### src/rtl/simplecpu_pkg.sv
// simplecpu_pkg: shared widths, memory FSM states and parity helper for the simplecpu memory path
package simplecpu_pkg;
    localparam int DW_DEF = 9;
    localparam int AW_DEF = 6;
    typedef enum logic [1:0] {IDLE, WAIT_ST, DONE} state_t;
    function automatic logic parity(input logic [63:0] v);
        return ^v;
    endfunction
endpackage

### src/rtl/sync_mem_array.sv
// sync_mem_array: DEPTH-word register array, one synchronous write port, one asynchronous read port
module sync_mem_array #(
    parameter int W = 9,
    parameter int DEPTH = 64,
    parameter int IW = 6
) (
    input  logic          clk,
    input  logic          we,
    input  logic [IW-1:0] waddr,
    input  logic [W-1:0]  wdata,
    input  logic [IW-1:0] raddr,
    output logic [W-1:0]  rdata
);
    logic [W-1:0] mem [DEPTH];
    // storage write; contents deliberately survive reset
    always_ff @(posedge clk) if (we) mem[waddr] <= wdata;
    assign rdata = mem[raddr];
endmodule

### src/rtl/sync_mem.sv
// sync_mem: clocked CPU memory with READY handshake, read wait states and program-load port
// Optional per-word even parity with PERR reporting when SYNC_MEM_PARITY_EN is defined.
module sync_mem import simplecpu_pkg::*; #(
    parameter int DW = DW_DEF,
    parameter int AW = AW_DEF,
    parameter int DEPTH = 64,
    parameter int WAIT = 1
) (
    input  logic          clk,
    input  logic          rst_n,
    input  logic          READ,
    input  logic          WRITE,
    input  logic [AW-1:0] A,
    input  logic [DW-1:0] DATA,
    output logic [DW-1:0] D,
    output logic          READY,
    output logic          PERR,
    input  logic          load_en,
    input  logic [AW-1:0] load_addr,
    input  logic [DW-1:0] load_data,
    input  logic          load_par_inv
);
`ifdef SYNC_MEM_PARITY_EN
    localparam int PB = 1;
`else
    localparam int PB = 0;
`endif
    localparam int W = DW + PB;
    localparam int IW = DEPTH > 1 ? $clog2(DEPTH) : 1;
    localparam logic [AW:0] LIM = DEPTH[AW:0];
    localparam logic [2:0] WCNT = WAIT[2:0];

    state_t state, state_nx;
    logic [2:0] cnt;
    logic [AW-1:0] alat, waddr;
    logic [W-1:0] wdata, rdata;
    logic [DW-1:0] rd_val;
    logic idle, acc_rd, acc_wr, is_rd, we, rd_ok, rd_perr;

    assign idle = state == IDLE;
    assign acc_wr = idle & ~load_en & WRITE;
    assign acc_rd = idle & ~load_en & READ & ~WRITE;
    assign waddr = load_en ? load_addr : A;
    assign we = idle & (load_en | WRITE) & ({1'b0, waddr} < LIM);
    assign rd_ok = {1'b0, alat} < LIM;
    assign rd_val = rd_ok ? rdata[DW-1:0] : '0;

`ifdef SYNC_MEM_PARITY_EN
    assign wdata = load_en ? {parity(64'(load_data)) ^ load_par_inv, load_data} : {parity(64'(DATA)), DATA};
    assign rd_perr = rd_ok & (rdata[DW] != parity(64'(rdata[DW-1:0])));
`else
    logic par_inv_unused;
    assign par_inv_unused = load_par_inv;
    assign wdata = load_en ? load_data : DATA;
    assign rd_perr = 1'b0;
`endif

    sync_mem_array #(.W(W), .DEPTH(DEPTH), .IW(IW)) u_array (
        .clk   (clk),
        .we    (we),
        .waddr (waddr[IW-1:0]),
        .wdata (wdata),
        .raddr (alat[IW-1:0]),
        .rdata (rdata)
    );

    // state register
    always_ff @(posedge clk) state <= !rst_n ? IDLE : state_nx;

    // next state: writes and zero-wait reads go straight to DONE, reads drain the counter first
    always_comb begin
        state_nx = IDLE;
        if (idle) state_nx = (acc_wr || (acc_rd && WCNT == 3'd0)) ? DONE : acc_rd ? WAIT_ST : IDLE;
        else if (state == WAIT_ST) state_nx = cnt == 3'd1 ? DONE : WAIT_ST;
    end

    // request latch, wait counter and the registered D/READY/PERR leaving DONE
    always_ff @(posedge clk) begin
        if (!rst_n) begin
            {cnt, alat, is_rd, D, READY, PERR} <= '0;
        end else begin
            READY <= state == DONE;
            PERR <= (state == DONE) & is_rd & rd_perr;
            if (state == DONE && is_rd) D <= rd_val;
            if (acc_rd || acc_wr) begin
                alat <= A;
                is_rd <= acc_rd;
                cnt <= acc_rd ? WCNT : 3'd0;
            end else if (state == WAIT_ST) begin
                cnt <= cnt - 3'd1;
            end
        end
    end
endmodule

### config.mk
export PLATFORM = ihp-sg13g2
export DESIGN_NAME = sync_mem
export DESIGN_NICKNAME = d
export VERILOG_FILES = /design/src/rtl/simplecpu_pkg.sv /design/src/rtl/sync_mem_array.sv /design/src/rtl/sync_mem.sv
export SDC_FILE = /design/constraint.sdc
export NUM_CORES = 1
export LEC_CHECK = 0
export ABC_AREA = 0
export ABC_CLOCK_PERIOD_IN_PS = 2500
export BUFFER_PORTS_ARGS = -buffer_cell sg13g2_buf_2
export CORE_MARGIN = 22
export CORE_UTILIZATION = 35
export DETAILED_ROUTE_END_ITERATION = 10
export PLACE_DENSITY = 0.62
export SYNTH_ARGS = -nofsm -noshare
export SYNTH_HDL_FRONTEND = slang
export SYNTH_SLANG_ARGS = --single-unit
### constraint.sdc
create_clock -name clk -period 2.5 [get_ports clk]
set_clock_uncertainty 0.05 [all_clocks]
set_input_delay 0 -clock clk [delete_from_list [all_inputs] [get_ports clk]]
set_output_delay 0 -clock clk [all_outputs]
set_load 0.05 [all_outputs]
# [Word level (Yosys, flattened, before mapping)]
# Memory sizes are Yosys's and may differ from the RTL's. A register that Yosys moved wholly into a read port is not among the register bits.
# Index checks and enable logic that the tools add are counted.
[word_totals] out_inout_bits=11 ram_bits=576 mem_count=1 inputBits=36 register_bits=13
[op_classes] add_sub_neg=1 muxes=12 reduce_logical=5 n_eq_ne=3 bitwise_logic=8
[mem_list] memory="u_array.mem" depth=64 word_bits=9 read_ports=1 rd_clocked_by_memory_dff=1 wr=1 line_no="sync_mem_array.sv:14" text="logic [W-1:0] mem [DEPTH];"
[op_table] op="9-bit 2-to-1 mux" n=1
[op_table] op="2-bit 2-to-1 mux" n=4
[op_table] op="3-bit 2-to-1 mux" n=2
[op_table] op="6-bit 2-to-1 mux" n=1
[op_table] op="1-bit bitwise AND" n=5
[op_table] op="1-bit 2-to-1 mux" n=4
[op_table] op="3-bit by 1-bit equality test with 1-bit output, second input constant" n=1
[op_table] op="3-bit by 1-bit subtractor with 3-bit output, second input constant" n=1
[op_table] op="2-bit by 1-bit equality test with 1-bit output, second input constant" n=1
[op_table] op="2-bit equality test, second input constant" n=1
[op_table] op="2-bit zero test" n=1
[op_table] op="1-bit NOT" n=2
[op_table] op="2-bit nonzero test" n=1
[op_table] op="1-bit logical AND" n=1
[op_table] op="1-bit zero test" n=1
[op_table] op="1-bit logical OR" n=1
[op_table] op="1-bit OR" n=1

# [Logic depth before layout (Yosys ltp)]
# Gate-level depths: netlist of run 1.
[depth] word_depth=7 depth_mapped=10

# [By module]
# A second synthesis of run 1 with hierarchy kept.
[unflattened] hier_cells=1922 hier_area_um2=52621.0
[modules_own_cells] module="sync_mem_array" n_inst=1 cells_each=1807 area_per_inst_um2=50423.7
[modules_own_cells] module="sync_mem" n_inst=1 cells_each=115 area_per_inst_um2=2197.2

# [Worst setup path after synthesis of run 1]
# OpenSTA, ideal clock, no wires.
[synth_path] kind="flip-flop to flip-flop" from="register alat[2]" to="register D[1], read port of u_array.mem" path_stages_with_launch=9 path_buffers=4 setup_slack_ns=1.211 setup_ns=0.132 arrival_time_ns=1.107 t_required_ns=2.318 synth_period_minus_slack_ns=1.289 cell_sequence="dfrbpq_1 > buf_8 > buf_8 > buf_8 > buf_8 > mux4_1 > mux4_1 > nand3_1 > nand4_1"
[synth_lines] element="start, declared" line_no="sync_mem.sv:35" text="logic [AW-1:0] alat, waddr;"
[synth_lines] element="start signal, assigned" line_no="sync_mem.sv:80" text="{cnt, alat, is_rd, D, READY, PERR} <= '0;"
[synth_lines] element="start signal, assigned" line_no="sync_mem.sv:86" text="alat <= A;"
[synth_lines] element="end, declared" line_no="sync_mem.sv:15" text="output logic [DW-1:0] D,"

==> results.json, run 1 <==
{
  "tightest_slew_ps": 561.7,
  "grt_first_pass_wirelength_um": 150100,
  "synth.distinct_cells": 42,
  "rows": 102,
  "clk_pin_slew_worst_paths_ps": 20,
  "drt-vias-per-instance": 6.100,
  "setup_violations": 0,
  "powerDensity_nw_per_um2": 445.9,
  "gp_congestion": 0.4894,
  "final_cells": 2691,
  "core_um2": 149900,
  "synthFlopType": "dfrbpq_1",
  "p_leak_nw": 5986,
  "insertedDiodeCount": 0,
  "grt_start_max_net_pins": 17,
  "synth.cell_area_um2": 52950,
  "drc": 0,
  "cp.required_ps": 2660,
  "violations": "max-fanout violations",
  "arrival_ps": 2160,
  "max_slew_margin_pct": 77.60,
  "outcome": "finished, violations left",
  "avgSynthCellArea_um2": 27.97,
  "slew_viol_final": 0,
  "postCtsResizedCells": 0,
  "timing.rr.start": "alat[2]",
  "grt_antenna_before_repair": 1,
  "drt_first_pass_iters": 4,
  "max_freq_ghz": 0.4985,
  "critPathKind": "reg2reg",
  "root_buffer": "buf_16",
  "portBuffers": 44,
  "synth_area_leaders": "dfrbpq_1, mux2_1, mux4_1",
  "ios": 47,
  "min_from": "DATA[0]",
  "vias": 16410,
  "fillers": 8648,
  "nNetsFinal": 2723,
  "die_x_um": 432.9,
  "tns_ps": 0,
  "cts_buffers": 92,
  "drt-initial-drc-count": 730,
  "grt-ovfl-total": 0,
  "insertion_delay_ps": 350,
  "period_needed_ps": 2006,
  "final_common_cell": "mux2_1",
  "grt_pass1_vias": 18290,
  "wl_per_cell_um": 38.31,
  "fp.dieH_um": 432.9,
  "cts_tree": "built",
  "final_layout_size_suffix_gt1_share_pct": 9.365,
  "clkSinkCount": 598,
  "wirelength_um": 103100,
  "htreeDepth": 4,
  "layout.cells.most_common_list": "mux2_1, dfrbpq_1, tiehi",
  "critPathCaptureType": "register",
  "drv_cap": 0,
  "min_period_over_period_pct": 80.24,
  "holdCritPathClass": "in2reg",
  "synth.ff_latch_count": 598,
  "cts_buffer_depth": 3,
  "synth_top_area_share_pct": 55.33,
  "drv_fanout": 1,
  "yosys_warnings": 1,
  "hold_viol": 0,
  "ir_worst_vdd_mv": 12.57,
  "synthCells": 1893,
  "setup.worst_path.start_class": "register",
  "grt_use_total_pct": 7.085,
  "synth.largest_area_cell": "dfrbpq_1",
  "initial_core_util_pct": 35.32,
  "areaGrowthSynthToFinish_pct": 14.89,
  "ys_seq_area_share_pct": 55.33,
  "rsz0062_at_grt": "false",
  "crit_start": "alat[2]",
  "dieArea_um2": 187400,
  "hpwl_um": 77990,
  "crit_fanout": 8,
  "dp_cells": 2583,
  "final_antenna_net_count": 0,
  "nWellTaps": 0
}
cell usage after synthesis, types with 5 or more instances:
library cell  count
or2_1             5
mux2_1          614
nor2b_1           8
nor3_1           15
buf_4            57
inv_1            13
mux4_1          158
dfrbpq_1        598
a22oi_1          13
nor2_1           39
nand2b_2          7
buf_1            12
nand2_1          41
nand2_2          29
o21ai_1          20
nand3_1          18
buf_8            80
nand2b_1         13
buf_16            6
a21oi_1          21
buf_2            58
and2_1           22
flip-flops by register name (all words and copies together), names as in the netlist:
| register | count |
|---|---|
| D | 9 |
| state | 2 |
| alat | 6 |
| u_array.mem | 576 |
| READY | 1 |
| is_rd | 1 |
| cnt | 3 |
cells by family after synthesis:
group / count (synthesis) / share of synthesized area, %
AOI/OAI and AO/OA: 61 / 1.150
xor gates and xnor gates: 2 / 0.05483
buffers and inverters: 230 / 7.001
DFF: 598 / 55.33
muxes: 772 / 32.41
other: 2 / 0.02741
and+or+nand+nor: 228 / 4.026
per-layer routing:
metal | vias up | routed length, um | track usage (%) | share of wire [%]
Metal5 | - | 1 | 0 | 0.00097
Metal2 | 7721 | 54370 | 16.85 | 53
Metal3 | 162 | 47220 | 11.80 | 46
Metal1 | 8529 | - | - | -
Metal4 | 2 | 1503 | 0.1706 | 1.5
worst paths after layout:
kind	end	cells past startpoint	slack, ps
max reg2reg	D[1]	7	490
max	D[1]	7	490
min reg2reg	u_array.mem[35][7]	1	260
min	u_array.mem[9][0]	3	30
area by class of cell:
cell class                 count  area (um^2)  share of cell area (%)
sequential                   598        29300                   48.16
clock buffer                  97         4400                   7.233
timing repair buffer         316         2745                   4.513
inverter                      17        107.1                  0.1760
tie                          599         4347                   7.146
clock inverter                 1        7.258                 0.01193
multi-input combinational   1063        19930                   32.76
stage by stage:
stage          utilization, %  cell area, um^2  power [mW]  hold slack, ps  setup slack [ps]
6_report                40.58            60830       27.13           32.55             494.0
5_1_grt                 40.58            60830       27.88           30.00             353.7
4_1_cts                 40.58            60830       27.22           6.816             445.1
3_5_place_dp            37.53            56260       18.67           166.3             458.2
3_3_place_gp            37.53            56260       18.54           155.4             460.2
2_1_floorplan               -            57280       17.96           55.76              1211
timing repair:
action / CTS / global route
endpoints found under the hold margin: 13 / 0
setup buffers: 0 / 0
hold buffers: 10 / 0
endpoints found under the setup margin: 0 / 0
worst max-delay path, cell delays in order (launching register included):
cell and delay, ps:
dfrbpq_1 370, buf_8 190, buf_2 230, buf_1 220, mux4_1 280, mux4_1 260, nand3_1 140, nand4_1 130
power by group:
| part | switching (mW) | internal (mW) |
|---|---|---|
| registers | 0.613 | 15.3 |
| clock network | 2.89 | 5.63 |
| logic | 1.05 | 1.59 |
| total | 4.55 | 22.6 |
Note: power is estimated with default switching activity, not from simulation.
==> run 2, diff against run 1 <==
Settings changed: ABC_AREA 0 to 1, ABC_CLOCK_PERIOD_IN_PS 2500 to 1630, PLACE_DENSITY 0.62 to 0.63.
Clock period 2.5 ns to 1.63 ns, I/O delays scaled along.
==> run 2 against run 1 <==
The flow finishes with violations (max-fanout violations, negative setup slack). Combinational power up 130%. Sequential power is 61% higher. First-iteration DRC count is 68% higher. Highest routed layer unchanged. Largest cell class unchanged. Area after synthesis up 11%. Die area rose by 9.9%. Setup slack got worse by 550 ps.
==> results.json, run 2 <==
{
  "cts_buffers": 92,
  "tns_ps": -100.3,
  "synth.distinct_cells": 30,
  "avgSynthCellArea_um2": 16.54,
  "drv_fanout": 1,
  "drv_cap": 0,
  "worstHoldPathCells": 4,
  "min_from": "load_data[1]",
  "grt.metal4_usage_pct": 0.04827,
  "largest_registers": "u_array.mem x576, D x9, alat x6",
  "dieArea_um2": 206100,
  "drt-initial-drc-count": 1229,
  "core_um2": 167200,
  "drc": 0,
  "initial_core_util_pct": 35.19,
  "grt_first_pass_wirelength_um": 183100,
  "cts_buffer_depth": 3,
  "cts_tree": "built",
  "wl_metal4_um": 4617,
  "drt_first_pass_iters": 5,
  "clkSinkCount": 598,
  "insertedDiodeCount": 0,
  "p_leak_nw": 6601,
  "hold_viol": 0,
  "die_x_um": 454.0,
  "final_layout_size_suffix_gt1_share_pct": 11.87,
  "ios": 47,
  "areaGrowthSynthToFinish_pct": 14.68,
  "rsz0062_at_grt": "true",
  "nWellTaps": 0,
  "outcome": "finished, violations left",
  "top_register": "u_array.mem",
  "synthCells": 3557,
  "groute.layer.metal3.usage_pct": 12.58,
  "rows": 108,
  "holdCritPathClass": "in2reg",
  "grt_busiest_layer": "Metal2",
  "nNetsFinal": 4589,
  "holdPathEnd": "u_array.mem[55][1]",
  "crit_start": "alat[2]",
  "gp_congestion": 0.4805,
  "synth.cell_area_um2": 58820,
  "powerDensity_nw_per_um2": 668.8,
  "synth_top_area_share_pct": 49.80,
  "synth.ff_latch_count": 598,
  "setup_violations": 4,
  "min_period_over_period_pct": 103.3,
  "slew_viol_final": 0,
  "final_antenna_net_count": 0,
  "grt_antenna_before_repair": 0,
  "finalWorstSetupSlack_ps": -54.40,
  "period_needed_ps": 1684,
  "synth_common_cells": "nand2_1, o21ai_1, dfrbpq_1",
  "wirelength_um": 122300,
  "grt_use_total_pct": 7.554,
  "fp.dieH_um": 454.0,
  "drt-vias-per-instance": 5.662,
  "grt_pass1_vias": 25890,
  "hpwl_um": 92070,
  "cp.required_ps": 1800,
  "insertion_delay_ps": 350,
  "max_freq_ghz": 0.5937,
  "htreeDepth": 4,
  "final_common_cell": "nand2_1",
  "synth_area_leaders": "dfrbpq_1, nand2_1, o21ai_1",
  "tightest_slew_ps": 489.6,
  "critPathCaptureType": "register",
  "grt-ovfl-total": 0,
  "clk_pin_slew_worst_paths_ps": 30,
  "max_slew_margin_pct": 80.48,
  "wl_per_cell_um": 26.83,
  "critPathKind": "reg2reg",
  "synthFlopType": "dfrbpq_1",
  "ys_seq_area_share_pct": 49.80,
  "root_buffer": "buf_16",
  "reg2reg_slack_ps": -50,
  "vias": 25800,
  "wl_metal3_um": 55370,
  "arrival_ps": 1850,
  "yosys_warnings": 1,
  "largest_register_ffs": 576,
  "ff2ff_path_depth": 13,
  "synth.largest_area_cell": "dfrbpq_1",
  "synth_most_common_cell": "nand2_1",
  "timing.rr.start": "alat[2]",
  "grt_start_max_net_pins": 17,
  "ir_worst_vdd_mv": 24.17,
  "wl_metal2_um": 62210,
  "setup.worst_path.start_class": "register",
  "use_metal2_pct": 18.09,
  "r2r_end": "D[4]",
  "p_total_mw": 45.11,
  "violations": "max-fanout violations, negative setup slack",
  "portBuffers": 44,
  "crit_fanout": 8,
  "layout.cells.most_common_list": "nand2_1, o21ai_1, tiehi"
}
run 2: cell types whose count changed in the layout (fill, tap and decap cells not counted), sizes merged, moves of 98 or more:
cell and change:
inv +127, a21oi +98, o21ai +655, nand3 +327, nand2 +903, nand2b +160, mux4 -158, buf +314
mux2 -614
run 2: worst max path at each step:
stage                               to  cells past startpoint
finish                            D[4]                     13
detailed placement                D[0]                     14
floorplan           u_array.mem[40][8]                     11
global placement                  D[8]                     13
global route                      D[4]                     13
CTS                               D[5]                     14
run 2: power breakdown:
part / internal (mW) / switching (mW)
registers: 24.6 / 1.18
clock network: 8.64 / 4.50
logic: 2.76 / 3.41
run 2: logic make-up (layout without fill, tap and decap cells):
kind of cell | after synthesis | after routing | share of synthesized area [%]
AO/OA/AOI/OAI | 794 | 794 | 12.30
buffers and inverters | 488 | 891 | 14.56
flip-flops | 598 | 598 | 49.80
AND/OR/NAND/NOR | 1673 | 1673 | 23.26
other | 2 | 599 | 0.02468
XOR/XNOR | 2 | 2 | 0.04935
run 2: final cells by class:
type / count / area, um^2
Clock buffer: 97 / 4400
Sequential cell: 598 / 29300
Tie cell: 599 / 4347
Timing Repair Buffer: 649 / 7510
Clock inverter: 1 / 7.258
Fill cell: 10440 / 99690
Inverter: 144 / 874.5
Multi-Input combinational cell: 2469 / 21020
run 2: critical path: stages, from the launching register on:
cell      delay (ps)
dfrbpq_2         210
buf_16           100
buf_16            90
buf_16            80
buf_16            80
buf_2             90
a21oi_2           80
nand2_1           70
nand3_1           60
nand3_1          170
nand3_1          130
nand3_1          180
nor2b_1          120
nor2_1            40
run 2: metal layers:
layer,share of wire [%],vias up
Metal1,-,13490
Metal2,51,11720
Metal3,45,594
Metal4,3.8,6
Metal5,0.058,-
run 2: timing repair:
item                                   4_1_cts  5_1_grt
gates resized for setup                     21       55
pin swaps                                   13       39
hold buffers                                29        0
endpoints found under the hold margin       33        0
setup buffers                                1       14
setup endpoints to repair                    9       12
run 2: per-stage QoR:
stage | util, % | setup slack (ps) | cell area (um^2) | instances | hold WS [ps]
detailed placement | 37.07 | -132.5 | 61960 | 4416 | 150.2
CTS | 40.06 | -2.936 | 66960 | 4543 | 11.25
floorplan | - | 435.5 | 63160 | 4154 | 49.12
global placement | 37.06 | -103.7 | 61940 | 4414 | 155.9
finish | 40.36 | -54.40 | 67460 | 4557 | 86.27
global route | 40.36 | -157.9 | 67460 | 4557 | 42.22
